===== src/rtl/zbt_audio_pkg.sv =====
// Shared state encodings and sizing for the ZBT song transport sequencer.
package zbt_audio_pkg;

  localparam int unsigned ADDR_W_DFLT    = 19;
  localparam int unsigned SLOT_BITS_DFLT = 3;
  localparam int unsigned SLOT_W         = ADDR_W_DFLT - SLOT_BITS_DFLT;
  localparam int unsigned SAMP_PER_W     = 3;
  localparam int unsigned NUM_SONGS      = 16;
  localparam int unsigned SONG_W         = 4;

  typedef enum logic [2:0] {
    StIdle   = 3'd0,
    StPlay   = 3'd1,
    StRec    = 3'd2,
    StPaused = 3'd3,
    StDone   = 3'd4
  } state_e;

endpackage


===== src/rtl/song_length_table.sv =====
// Recorded length (in words) of each song slot; async read, cleared by reset.
module song_length_table
  import zbt_audio_pkg::*;
#(
  parameter int unsigned WIDTH = SLOT_W
) (
  input  logic              clk,
  input  logic              reset,
  input  logic              i_we,
  input  logic [SONG_W-1:0] i_waddr,
  input  logic [WIDTH-1:0]  i_wdata,
  input  logic [SONG_W-1:0] i_raddr,
  output logic [WIDTH-1:0]  o_rdata
);

  logic [WIDTH-1:0] r_len [NUM_SONGS];

  always_ff @(posedge clk) begin
    if (reset) begin
      for (int unsigned i = 0; i < NUM_SONGS; i++) begin
        r_len[i] <= '0;
      end
    end else if (i_we) begin
      r_len[i_waddr] <= i_wdata;
    end
  end

  assign o_rdata = r_len[i_raddr];

endmodule


===== src/rtl/zbt_song_transport_ctrl.sv =====
// Transport sequencer: maps start/stop/pause/record controls onto memory-processor
// control strobes and walks the per-slot ZBT word address on the selected bank.
module zbt_song_transport_ctrl
  import zbt_audio_pkg::*;
#(
  parameter int unsigned ADDR_W    = ADDR_W_DFLT,
  parameter int unsigned SLOT_BITS = SLOT_BITS_DFLT
) (
  input  logic              clk,
  input  logic              reset,
  input  logic              i_ready,
  input  logic              i_btn_start,
  input  logic              i_btn_stop,
  input  logic              i_btn_pause,
  input  logic              i_record_sw,
  input  logic [SONG_W-1:0] i_song_sel,
  output logic              o_start_song,
  output logic              o_record_mode,
  output logic [SONG_W-1:0] o_song_choice,
  output logic              o_pause_song,
  output logic              o_song_done,
  output logic [ADDR_W-1:0] o_addr0,
  output logic [ADDR_W-1:0] o_addr1,
  output logic [2:0]        o_state
);

  localparam int unsigned SW        = ADDR_W - SLOT_BITS;
  localparam logic [1:0]  SAMP_LAST = 2'(SAMP_PER_W - 1);

  state_e r_state, w_state_nxt;
  state_e r_origin, w_origin_nxt;

  logic              r_start_song, w_start_nxt;
  logic              r_record_mode, w_rec_nxt;
  logic [SONG_W-1:0] r_song_choice, w_choice_nxt;
  logic [1:0]        r_samp_cnt, w_samp_nxt;
  logic [SW-1:0]     r_word_idx, w_word_nxt;
  logic [ADDR_W-1:0] r_addr0, r_addr1, w_addr0_nxt, w_addr1_nxt, w_addr;

  logic              w_active, w_ev_stop, w_ev_start, w_count, w_wrap;
  logic              w_play_end, w_rec_full, w_at_end, w_finish;
  logic [SONG_W-1:0] w_len_raddr;
  logic              w_len_we;
  logic [SW-1:0]     w_len;

  song_length_table #(
    .WIDTH (SW)
  ) u_len_tbl (
    .clk     (clk),
    .reset   (reset),
    .i_we    (w_len_we),
    .i_waddr (r_song_choice),
    .i_wdata (r_word_idx),
    .i_raddr (w_len_raddr),
    .o_rdata (w_len)
  );

  // Event decode: stop beats start beats pause; a control event swallows a coincident sample.
  always_comb begin
    w_active    = (r_state == StPlay) || (r_state == StRec) || (r_state == StPaused);
    w_ev_stop   = i_btn_stop && w_active;
    w_ev_start  = i_btn_start && !w_ev_stop;
    w_count     = i_ready && !w_ev_stop && !w_ev_start &&
                  ((r_state == StPlay) || (r_state == StRec));
    w_wrap      = w_count && (r_samp_cnt == SAMP_LAST);
    w_len_raddr = w_ev_start ? i_song_sel : r_song_choice;
    w_play_end  = (r_word_idx + SW'(1)) == w_len;
    w_rec_full  = r_word_idx == {SW{1'b1}};
    w_at_end    = (r_state == StPlay) ? w_play_end : w_rec_full;
    w_finish    = w_wrap && w_at_end;
    w_len_we    = (w_ev_stop && ((r_state == StRec) ||
                                 ((r_state == StPaused) && (r_origin == StRec)))) ||
                  (w_finish && (r_state == StRec));
  end

  always_ff @(posedge clk) begin
    if (reset) begin
      r_state  <= StIdle;
      r_origin <= StPlay;
    end else begin
      r_state  <= w_state_nxt;
      r_origin <= w_origin_nxt;
    end
  end

  always_comb begin
    w_state_nxt  = r_state;
    w_origin_nxt = r_origin;
    if (w_ev_stop) begin
      w_state_nxt = StDone;
    end else if (w_ev_start) begin
      if (i_record_sw) begin
        w_state_nxt = StRec;
      end else begin
        w_state_nxt = (w_len == '0) ? StDone : StPlay;
      end
    end else begin
      if (i_btn_pause) begin
        case (r_state)
          StPlay, StRec: begin
            w_state_nxt  = StPaused;
            w_origin_nxt = r_state;
          end
          StPaused: w_state_nxt = r_origin;
          default: ;
        endcase
      end
      if (w_finish) begin
        w_state_nxt = StDone;
      end
    end
  end

  always_comb begin
    o_pause_song = (r_state == StPaused) || (r_state == StIdle);
    o_song_done  = (r_state == StDone) || (r_state == StIdle);
    o_state      = r_state;
  end

  // Datapath next values; the address is formed from the next slot/word so it lands
  // one cycle after the ready that wraps the sample counter.
  always_comb begin
    w_start_nxt  = w_ev_start;
    w_rec_nxt    = r_record_mode;
    w_choice_nxt = r_song_choice;
    w_samp_nxt   = r_samp_cnt;
    w_word_nxt   = r_word_idx;
    if (w_ev_start) begin
      w_rec_nxt    = i_record_sw;
      w_choice_nxt = i_song_sel;
      w_samp_nxt   = '0;
      w_word_nxt   = '0;
    end else if (w_count) begin
      w_samp_nxt = w_wrap ? 2'd0 : r_samp_cnt + 2'd1;
      if (w_wrap && !w_at_end) begin
        w_word_nxt = r_word_idx + SW'(1);
      end
    end
    w_addr      = {w_choice_nxt[SLOT_BITS-1:0], w_word_nxt};
    w_addr0_nxt = w_choice_nxt[SONG_W-1] ? '0 : w_addr;
    w_addr1_nxt = w_choice_nxt[SONG_W-1] ? w_addr : '0;
  end

  always_ff @(posedge clk) begin
    if (reset) begin
      r_start_song  <= 1'b0;
      r_record_mode <= 1'b0;
      r_song_choice <= '0;
      r_samp_cnt    <= '0;
      r_word_idx    <= '0;
      r_addr0       <= '0;
      r_addr1       <= '0;
    end else begin
      r_start_song  <= w_start_nxt;
      r_record_mode <= w_rec_nxt;
      r_song_choice <= w_choice_nxt;
      r_samp_cnt    <= w_samp_nxt;
      r_word_idx    <= w_word_nxt;
      r_addr0       <= w_addr0_nxt;
      r_addr1       <= w_addr1_nxt;
    end
  end

  assign o_start_song  = r_start_song;
  assign o_record_mode = r_record_mode;
  assign o_song_choice = r_song_choice;
  assign o_addr0       = r_addr0;
  assign o_addr1       = r_addr1;

endmodule


===== config.mk =====
export PLATFORM = ihp-sg13g2
export DESIGN_NAME = zbt_song_transport_ctrl
export DESIGN_NICKNAME = d
export VERILOG_FILES = /design/src/rtl/zbt_audio_pkg.sv /design/src/rtl/song_length_table.sv /design/src/rtl/zbt_song_transport_ctrl.sv
export SDC_FILE = /design/constraint.sdc
export NUM_CORES = 1
export LEC_CHECK = 0
export BUFFER_PORTS_ARGS = -buffer_cell sg13g2_buf_1
export CAP_MARGIN = 20
export CELL_PAD_IN_SITES_DETAIL_PLACEMENT = 1
export CELL_PAD_IN_SITES_GLOBAL_PLACEMENT = 2
export CORE_MARGIN = 20
export CORE_UTILIZATION = 46
export CTS_CLUSTER_DIAMETER = 80
export CTS_CLUSTER_SIZE = 7
export DETAILED_ROUTE_END_ITERATION = 10
export PLACE_DENSITY_LB_ADDON = 0.1
export SLEW_MARGIN = 20
export SYNTH_ARGS = -nofsm -noshare
export SYNTH_HDL_FRONTEND = slang
export SYNTH_HIERARCHICAL = 1
export SYNTH_SLANG_ARGS = --single-unit

===== constraint.sdc =====
create_clock -name clk -period 3.8 [get_ports clk]
set_clock_uncertainty 0.05 [all_clocks]
set_input_delay 0.19 -clock clk [delete_from_list [all_inputs] [get_ports clk]]
set_output_delay 0.19 -clock clk [all_outputs]
set_load 0.02 [all_outputs]

==> metrics.md, run 1 <==
| Metric | Value |
|---|---|
| Placed Area | 0.0340 mm² |
| Initial DRC count | 460 |
| Worst skew pair latency | 0.34 ns |
| Via count | 11,200 |
| Post-Syn Instances | 1,404 |
| Chip width | 299 µm |
| CTS tree | done |
| All-layer global routing usage | 0.0885 |
| First-pass GRT wire length | 92,100 µm |
| Crit. End Element | flop |
| WL/cell | 31.6 µm |
| Design area | 0.0367 mm² |
| Post-route ant nets | 0 |
| Register area share after synthesis | 0.515 |
| Area growth syn-to-layout | 19.0% |
| Gpl congestion | 0.474 |
| Clock Tree Buf Depth | 3 |
| Clock root cell | buf_8 |
| Dpl hpwl | 46,400 µm |
| Hold WC Path Type | in2reg |
| Critical Path RT | 3.96 ns |
| H-tree levels | 3 |
| Core Region | 0.0654 mm² |
| Final wirelength | 60,700 µm |
| Die height | 299 µm |
| Top-area cell type share of the netlist area | 0.515 |
| #FFs+latches synth | 324 |
| Avg Inst Size Synth | 21.9 µm² |
| Ports | 60 |
| Tap cells | 0 |
| WP data arrival | 3.69 ns |
| Endpoints failing setup | 0 |
| Pwr Total | 8.06 mW |
| TritonRoute pass-1 iters | 4 |
| Syn Std Cell Area | 0.0308 mm² |
| Total CTS buffers | 56 |
| Largest net degree at the start of global routing | 9 |
| Final nets | 1,932 |
| Diodes inserted | 0 |
| Most frequent cells in the layout | tiehi, dfrbpq_1, mux2_1 |
| Vias in the first global route | 12,300 |
| Worst Tran Pin Value | 0.374 ns |
| Status | finished clean |
| Yosys cell types | 37 |
| Power per Cell Area | 220 mW/mm² |
| Most common cell after layout, fill and taps aside | tiehi |
| Layout cell share with drive strength beyond 1 | 0.0848 |
| Max Cap Violations | 0 |
| Post-layout util | 0.561 |
| Final Hold Viols | 0 |
| Via-to-Cell Ratio | 5.82 |
| Starting Density | 0.471 |
| Die area | 0.0893 mm² |
| Max VDD drop | 2650 µV |
| Residual DRC count | 0 |
| Synth top area cells | dfrbpq_1, mux2_1, mux4_1, nor2b_1, buf_8 |
| Synth warn | 4 |
| Clk slew on worst S/H paths | 0.03 ns |
| Fin crit period | 3.52 ns |
| Kind of critical path | reg2reg |
| Slew Limit Fails | 0 |
| Yosys top cell by area | dfrbpq_1 |
| Max-fanout violation count | 0 |
| Upper clock frequency limit | 0.284 GHz |
| Crit share post-route | 0.928 |
| TritonCTS Sinks | 324 |
| Leakage power | 1870 nW |
| Antenna violations before repair | 0 |
| Site Rows | 67 |
| Slew HR | 0.851 |
| Crit path max fanout | 8 |
| I/O Buffers | 59 |
| Crit start category | flop |
| Top_reg_cell synth | dfrbpq_1 |
| Grt ovf | 0 |
==> power by group <==
part           internal (mW)  total, mW  switching, mW
clock                   2.00       3.05           1.05
sequential              4.63       4.63        0.00455
combinational          0.188      0.376          0.188
==> layer usage <==
layer	up-vias	GRT usage	wire length, µm
Metal5	-	0	0
Metal1	5961	-	-
Metal3	83	0.142	26700
Metal2	5134	0.219	33400
Metal4	0	0.000527	581
==> Yosys cell counts, types with 2 or more instances <==
library cell and count:
dfrbpq_1 324, a21o_1 2, mux4_1 64, buf_16 6, nand3b_1 3, and4_1 3
a21oi_1 42, nor2b_1 266, and2_1 18, inv_1 21, nor4_1 7, or3_1 13
xnor2_1 11, mux2_1 275, nand4_1 16, xor2_1 6, nor2_1 39, a22oi_1 36
nand2b_1 10, buf_8 25, buf_2 10, nand2_1 33, buf_1 75, or4_1 4
and3_1 6, nor3_1 13, buf_4 18, nor3_2 6, o21ai_1 23, nand3_1 16
tiehi 2, nor4_2 6
==> worst paths after layout <==
path | from | to | slack (ns) | cells past startpoint
worst min-delay path | i_record_sw | o_record_mode | 0.05 | 3
worst max register to register | o_state[2] | u_len_tbl/r_len[2][10] | 0.28 | 26
worst min register to register | r_origin[2] | r_origin[2] | 0.25 | 2
worst max-delay path | o_state[2] | u_len_tbl/r_len[2][10] | 0.28 | 26
==> area by class of cell <==
cell class / count / area, µm²
clock inverter: 2 / 16.3
sequential: 324 / 15900
clock buffer: 57 / 2390
multi-input combinational: 922 / 13100
tie: 324 / 2350
timing repair buffer: 271 / 2810
inverter: 22 / 122
fill: 3937 / 28700
==> kinds of logic after synthesis <==
kind of cell           count (synthesis)  synth area share
flip-flops                           324             0.515
buffers and inverters                156            0.0610
XOR/XNOR                              17           0.00801
multiplexers                         339             0.241
AO/OA/AOI/OAI                        103            0.0326
AND/OR/NAND/NOR                      463             0.141
other                                  2          0.000471
==> registers in the layout (all words and copies together), names as in the netlist <==
register and flops:
u_len_tbl/r_len 256, o_addr0 19, o_addr1 19, r_word_idx 16
o_song_choice 4, o_state 3, r_origin 3, r_samp_cnt 2
o_record_mode 1, o_start_song 1
==> metrics by stage <==
stage,hold WS [ns],setup TNS (ns),setup slack (ns),instances
2_1_floorplan,0.217,0,0.146,1726
3_5_place_dp,0.242,-5.61,-0.0858,1855
5_1_grt,0.00902,-0.00920,-0.00835,1922
4_1_cts,0.00619,0,0.0138,1916
6_report,0.0531,0,0.275,1922
3_3_place_gp,0.244,0,0.0346,1855
==> critical path: stages (launching register included) <==
cell,delay [ns]
dfrbpq_1,0.17
nand2b_1,0.10
o21ai_1,0.13
buf_4,0.14
mux2_2,0.14
buf_8,0.12
buf_4,0.13
buf_8,0.11
buf_1,0.12
mux4_1,0.24
a22oi_1,0.09
nand2_1,0.11
xnor2_1,0.16
nand2_1,0.08
mux2_1,0.12
o21ai_1,0.10
nand2_1,0.10
nor3_2,0.14
nor3_1,0.07
nor2_2,0.10
nand3b_1,0.15
buf_8,0.13
nor4_2,0.13
buf_2,0.14
buf_8,0.09
buf_8,0.09
mux2_1,0.16
==> repair_timing <==
item | in CTS | in global routing
hold endpoints to repair | 1 | 0
setup endpoints to repair | 155 | 271
hold buffers | 1 | 0
gates cloned | 0 | 0
resized for setup | 3 | 35
pin swaps | 1 | 15
setup buffers | 1 | 6
No activity file was read; power rests on OpenSTA's default activity.
==> inputs of run 2 (changes only) <==
--- a/config.mk
+++ b/config.mk
@@ -10,7 +10,7 @@
 export CELL_PAD_IN_SITES_DETAIL_PLACEMENT = 1
 export CELL_PAD_IN_SITES_GLOBAL_PLACEMENT = 2
 export CORE_MARGIN = 20
-export CORE_UTILIZATION = 46
+export CORE_UTILIZATION = 41
 export CTS_CLUSTER_DIAMETER = 80
 export CTS_CLUSTER_SIZE = 7
 export DETAILED_ROUTE_END_ITERATION = 10
==> constraint.sdc (replaced) <==
create_clock -name clk -period 3.1 [get_ports clk]
set_clock_uncertainty 0.05 [all_clocks]
set_input_delay 0.155 -clock clk [delete_from_list [all_inputs] [get_ports clk]]
set_output_delay 0.155 -clock clk [all_outputs]
set_load 0.02 [all_outputs]
==> run 2 against run 1 <==
Net effect:
- the flow now finishes with violations (setup timing)
- register-to-register slack got worse by 0.61 ns
- total power rose by 24%
- largest power group unchanged
- combinational power is 38% higher
- sequential power grew 23%
- fmax increased by 2.6%
- first-iteration DRC count increased by 5.4%
==> metrics.md, run 2 (synthesized netlist as in run 1, its figures left out) <==
| Metric | Value |
|---|---|
| Highest Signal Layer | Metal4 |
| Setup TNS | -70.34 ns (-70.34 ns) |
| Hold WS | 0.0906 ns (+0.0375 ns) |
| Diodes inserted | 0 (unchanged) |
| Core Region | 0.0734 mm² (+12%) |
| Die area | 0.0987 mm² (+11%) |
| Worst setup margin | -0.335 ns (-0.610 ns) |
| Starting Density | 0.420 (-0.0515) |
| Clk slew on worst S/H paths | 0.02 ns (about the same) |
| Slew Limit Fails | 0 (unchanged) |
| Dpl hpwl | 49,200 µm (+6.0%) |
| Metal4 routed WL | 795 µm (+37%) |
| Final nets | 2,035 (+5.3%) |
| Non-Filler Instances | 2,031 (+5.7%) |
| Total CTS buffers | 56 (unchanged) |
| Pwr Total | 9.97 mW (+24%) |
| Max Cap Violations | 0 (unchanged) |
| Via count | 11,600 (+3.4%) |
| RSZ-0062 raised after global routing | true |
| Layout cell share with drive strength beyond 1 | 0.110 (+0.0250) |
| Gpl congestion | 0.456 (-3.9%) |
| Via-to-Cell Ratio | 5.69 (-2.2%) |
| Residual DRC count | 0 (unchanged) |
| Vias in the first global route | 12,900 (+4.6%) |
| Metal2 WL | 34,800 µm (+4.2%) |
| Ports | 60 (unchanged) |
| Fin crit period | 3.43 ns (-0.0898 ns) |
| Final Hold Viols | 0 (unchanged) |
| Hold WC Path Type | in2reg |
| Crit. End Element | flop |
| Initial DRC count | 485 (+5.4%) |
| H-tree levels | 3 (unchanged) |
| Worst Tran Pin Value | 0.387 ns (+0.0130 ns) |
| Placed Area | 0.0352 mm² (+3.5%) |
| Clock root cell | buf_8 |
| Grt ovf | 0 (unchanged) |
| First-pass GRT wire length | 97,400 µm (+5.8%) |
| Crit share post-route | 1.11 (+0.180) |
| Final wirelength | 64,300 µm (+5.9%) |
| Largest register by flop count | u_len_tbl/r_len |
| TritonRoute pass-1 iters | 4 (unchanged) |
| Highest-delay cell along the critical path | nor3_2 |
| Area growth syn-to-layout | 26.6% |
| Total placed cells including tap cells | 1,935 (+4.3%) |
| Crit path max fanout | 7 (-1) |
| Antenna violations before repair | 0 (unchanged) |
| All-layer global routing usage | 0.0855 (-0.00296) |
| Clock Tree Buf Depth | 3 (unchanged) |
| Max VDD drop | 5400 µV (+100%) |
| Failing checks | setup timing |
| Die height | 314 µm (+5.1%) |
| CTS tree | done |
| Site Rows | 71 (+6.0%) |
| I/O Buffers | 59 (unchanged) |
| Routed wl Metal3 | 28,700 µm (+7.5%) |
| Largest net degree at the start of global routing | 9 (unchanged) |
| Chip width | 314 µm (+5.1%) |
| Slew HR | 0.846 (-0.00518) |
| Crit start category | flop |
| WL/cell | 31.7 µm (+0.25%) |
| Status | complete, but fails checks |
| Leakage power | 2260 nW (+21%) |
| Pre-CTS setup slack | -0.567 ns (-0.481 ns) |
| Kind of critical path | reg2reg |
| Tap cells | 0 (unchanged) |
| Upper clock frequency limit | 0.291 GHz (+2.6%) |
| Largest register FFs | 256 (unchanged) |
| Critical Path RT | 3.26 ns (-0.70 ns) |
| Endpoints failing setup | 256 (+256) |
| Max incr delay on CP | 0.20 ns (-0.04 ns) |
| Post-route ant nets | 0 (unchanged) |
| Worst skew pair latency | 0.34 ns (about the same) |
| Design area | 0.0390 mm² (+6.3%) |
| Most common cell after layout, fill and taps aside | tiehi |
| Most frequent cells in the layout | tiehi, dfrbpq_1, mux2_1 |
| WP data arrival | 3.60 ns (-0.09 ns) |
| Max-fanout violation count | 0 (unchanged) |
| Power per Cell Area | 256 mW/mm² (+16%) |
| TritonCTS Sinks | 324 (unchanged) |
| Post-layout util | 0.531 (-0.0296) |
-- run 2: critical path: cells and delay by family, from the launching register on --
family	cells	cell delay (ns)
AND/OR/NAND/NOR	9	1.16
buffers and inverters	8	0.84
multiplexers	3	0.51
AO/OA/AOI/OAI	4	0.43
flip-flops	1	0.17
XOR/XNOR	1	0.14
-- run 2: path summary, 6_finish.rpt --
path                            to  cells past startpoint  slack [ns]   startpoint
max          u_len_tbl/r_len[3][7]                     25       -0.33   o_state[2]
min                  r_samp_cnt[0]                      5        0.09      i_ready
max reg2reg  u_len_tbl/r_len[3][7]                     25       -0.33   o_state[2]
min reg2reg            r_origin[2]                      2        0.26  r_origin[2]
-- run 2: final cells by class --
| class | count | area (µm²) |
|---|---|---|
| Timing Repair Buffer | 374 | 5060 |
| Fill cell | 4500 | 34400 |
| Inverter | 22 | 123 |
| Clock buffer | 61 | 2420 |
| Multi-Input combinational cell | 922 | 13100 |
| Tie cell | 324 | 2350 |
| Sequential cell | 324 | 15900 |
| Clock inverter | 4 | 23.6 |
-- run 2: power by group --
group / total, mW / switching [mW] / internal (mW)
sequential: 5.68 / 0.00315 / 5.68
clock: 3.77 / 1.30 / 2.47
combinational: 0.517 / 0.246 / 0.270
-- run 2: what timing repair did --
item                       CTS  global route
hold buffers                 2             0
setup endpoints to repair  298           307
gates resized for setup     67            38
setup buffers               22            13
pin swaps                   13            16
hold endpoints to repair     2             0
-- run 2: per-layer routing --
layer | track usage | vias up
Metal2 | 0.210 | 5299
Metal1 | - | 6173
Metal5 | 0 | -
Metal4 | 0.000216 | 0
Metal3 | 0.139 | 83
==> inputs of run 3 (changes only) <==
--- a/config.mk
+++ b/config.mk
@@ -5,12 +5,13 @@
 export SDC_FILE = /design/constraint.sdc
 export NUM_CORES = 1
 export LEC_CHECK = 0
+export ABC_AREA = 1
 export BUFFER_PORTS_ARGS = -buffer_cell sg13g2_buf_1
 export CAP_MARGIN = 20
 export CELL_PAD_IN_SITES_DETAIL_PLACEMENT = 1
 export CELL_PAD_IN_SITES_GLOBAL_PLACEMENT = 2
 export CORE_MARGIN = 20
-export CORE_UTILIZATION = 41
+export CORE_UTILIZATION = 36
 export CTS_CLUSTER_DIAMETER = 80
 export CTS_CLUSTER_SIZE = 7
 export DETAILED_ROUTE_END_ITERATION = 10
==> run 3 against run 2 <==
Net effect:
- the flow still finishes with violations (setup timing)
- critical endpoint is now u_len_tbl/r_len[7][5]
- synthesized cell count increased by 45%
- sequential power about the same
- design area decreased by 0.83%
- worst hold slack got worse by 0.0090 ns
- synthesized area decreased by 3.6%
==> metrics.md, run 3 <==
| Metric | Value |
|---|---|
| Total CTS buffers | 57 (+1.8%) |
| Slew HR | 0.833 (-0.0130) |
| Gpl congestion | 0.504 (+11%) |
| Slew Limit Fails | 0 (unchanged) |
| Top_reg_cell synth | dfrbpq_1 |
| TritonCTS Sinks | 324 (unchanged) |
| Setup TNS | -130.26 ns (-59.92 ns) |
| Avg Inst Size Synth | 14.5 µm² (-34%) |
| Dpl hpwl | 62,300 µm (+27%) |
| Status | complete, but fails checks |
| Clock root cell | buf_16 |
| Ports | 60 (unchanged) |
| Cells on worst reg2reg path | 43 (+72%) |
| Highest-delay cell along the critical path | dfrbpq_2 |
| Clk slew on worst S/H paths | 0.02 ns (about the same) |
| Endpoints failing setup | 304 (+19%) |
| RR Startpoint | o_state[0] |
| Max Cap Violations | 0 (unchanged) |
| Crit path max fanout | 7 (unchanged) |
| Vias in the first global route | 15,800 (+23%) |
| WHS Endpoint | r_samp_cnt[1] |
| Power per Cell Area | 288 mW/mm² (+13%) |
| CTS hold repair buffers | 0 (-2) |
| Storage cell area | 0.0159 mm² (unchanged) |
| Largest net degree at the start of global routing | 9 (unchanged) |
| Worst setup margin | -0.561 ns (-0.226 ns) |
| First-pass GRT wire length | 117,000 µm (+20%) |
| Final nets | 2,704 (+33%) |
| Pre-CTS setup slack | -0.769 ns (-0.202 ns) |
| Design area | 0.0387 mm² (-0.83%) |
| WP data arrival | 3.76 ns (+0.16 ns) |
| TritonRoute pass-1 iters | 5 (+1) |
| Synth warn | 4 (unchanged) |
| Core Region | 0.0814 mm² (+11%) |
| WL/cell | 28.9 µm (-8.7%) |
| Initial DRC count | 666 (+37%) |
| CP most frequent cell | nand2_2 |
| Tap cells | 0 (unchanged) |
| Reg2reg end | u_len_tbl/r_len[7][5] |
| Yosys cell types | 30 (-19%) |
| Commonest cells post-synth | nand2_1, dfrbpq_1, nand3_1 |
| Flop-to-flop setup slack | -0.56 ns (-0.23 ns) |
| Metal2 WL | 41,100 µm (+18%) |
| RSZ-0062 raised after global routing | true |
| Metal4 routed WL | 1180 µm (+48%) |
| Hold wc startpoint | i_ready |
| Kind of critical path | reg2reg |
| Critical Path RT | 3.20 ns (-0.06 ns) |
| Max VDD drop | 8600 µV (+59%) |
| Register area share after synthesis | 0.534 (+0.0191) |
| Syn Std Cell Area | 0.0297 mm² (-3.6%) |
| Hold WC Path Type | in2reg |
| Multi-input gate area | 0.0116 mm² (-12%) |
| Leakage power | 2650 nW (+17%) |
| Via count | 14,500 (+26%) |
| Fin crit period | 3.66 ns (+0.226 ns) |
| Largest register by flop count | u_len_tbl/r_len |
| Crit start category | flop |
| Worst skew pair latency | 0.28 ns (-0.06 ns) |
| #FFs+latches synth | 324 (unchanged) |
| Area growth syn-to-layout | 30.2% |
| Post-Syn Instances | 2,042 (+45%) |
| Post-route ant nets | 0 (unchanged) |
| Layout cell share with drive strength beyond 1 | 0.149 (+0.0388) |
| Max-fanout violation count | 0 (unchanged) |
| CTS tree | done |
| Placed Area | 0.0354 mm² (+0.61%) |
| Antenna violations before repair | 0 (unchanged) |
| H-tree levels | 3 (unchanged) |
| All-layer global routing usage | 0.0955 (+0.00997) |
| Die height | 327 µm (+4.2%) |
| Via-to-Cell Ratio | 5.39 (-5.3%) |
| Diodes inserted | 0 (unchanged) |
| Final wirelength | 78,100 µm (+21%) |
| Most frequent cell after synthesis | nand2_1 |
| Failing checks | setup timing |
| Upper clock frequency limit | 0.273 GHz (-6.2%) |
| Residual DRC count | 0 (unchanged) |
| Routed wl Metal3 | 35,800 µm (+25%) |
| Highest Signal Layer | Metal4 |
| Worst Tran Pin Value | 0.419 ns (+0.0326 ns) |
| Most common cell after layout, fill and taps aside | nand2_1 |
| Yosys top cell by area | dfrbpq_1 |
| Final Hold Viols | 0 (unchanged) |
| Site Rows | 75 (+5.6%) |
| Hold Crit Depth | 3 (-2) |
| Crit share post-route | 1.18 (+0.0729) |
| Crit. End Element | flop |
| Largest register FFs | 256 (unchanged) |
| Clock Tree Buf Depth | 3 (unchanged) |
| Max incr delay on CP | 0.18 ns (-0.02 ns) |
| Chip width | 327 µm (+4.2%) |
| Grt ovf | 0 (unchanged) |
| Die area | 0.107 mm² (+8.5%) |
| Starting Density | 0.365 (-0.0546) |
| I/O Buffers | 59 (unchanged) |
| Top-area cell type share of the netlist area | 0.534 (+0.0191) |
| Most frequent cells in the layout | nand2_1, tiehi, dfrbpq_1 |
| Fill cells | 5,679 (+26%) |
| Synth top area cells | dfrbpq_1, nand2_1, nand3_1, o21ai_1, inv_1 |
## run 3: changes by cell type in the layout (fill, tap and decap cells not counted), sizes merged, moves of 64 or more
cell / delta
mux4: -64
o21ai: +260
nand2: +552
mux2: -275
nor2b: -256
nand3: +268
inv: +218
## run 3: worst max path at each step
| stage | cells after the start | from | slack, ns | to |
|---|---|---|---|---|
| after CTS | 43 | o_state[0] | -0.57 | u_len_tbl/r_len[4][15] |
| after detailed placement | 41 | o_state[0] | -0.77 | u_len_tbl/r_len[4][8] |
| after floorplan | 44 | o_state[0] | -0.31 | u_len_tbl/r_len[12][10] |
| after global placement | 41 | o_state[0] | -0.73 | u_len_tbl/r_len[7][15] |
| after global routing | 43 | o_state[0] | -0.92 | u_len_tbl/r_len[7][5] |
| final | 43 | o_state[0] | -0.56 | u_len_tbl/r_len[7][5] |
## run 3: per-stage QoR
step	hold WS [ns]	util	instances	power, mW
final	0.0815	0.475	2699	11.1
after global routing	0.0572	0.475	2699	11.5
after CTS	0.0305	0.472	2686	11.1
after detailed placement	0.230	0.435	2618	7.02
after global placement	0.228	0.435	2618	7.01
after floorplan	0.169	-	2364	6.50
## run 3: cell type report
type / instances / area share
Clock buffer: 62 / 0.0682
Clock inverter: 3 / 0.000704
Sequential cell: 324 / 0.411
Inverter: 241 / 0.0386
Timing Repair Buffer: 401 / 0.122
Tie cell: 324 / 0.0608
Multi-Input combinational cell: 1344 / 0.299
## run 3: per-layer routing
| metal | track usage | vias up |
|---|---|---|
| Metal5 | 0 | - |
| Metal4 | 0.00270 | 0 |
| Metal3 | 0.159 | 128 |
| Metal2 | 0.227 | 6668 |
| Metal1 | - | 7746 |
## run 3: cell families (layout without fill, tap and decap cells)
family          after synthesis  after routing  synth area share
simple gates               1025           1025             0.276
flops                       324            324             0.534
compound gates              310            310            0.0952
other cells                   2            324          0.000489
xor+xnor                      9              9           0.00440
buf+inv                     372            707            0.0891
## run 3: worst max-delay path: cells and delay by family (launching register included)
family / cells / cell delay (ns)
flops: 1 / 0.18
simple gates: 28 / 1.90
compound gates: 3 / 0.30
buf+inv: 12 / 1.08
## run 3: repair_timing
action / in CTS / in global routing
setup buffers: 5 / 13
gates resized for setup: 65 / 24
pin swaps: 26 / 8
cloned: 0 / 0
hold endpoints to repair: 0 / 0
setup endpoints to repair: 307 / 307
## run 3: power by group
part	internal (mW)	switching [mW]
Combinational	0.508	0.833
Clock	2.72	1.36
Sequential	5.70	0.00723
Total	8.92	2.20
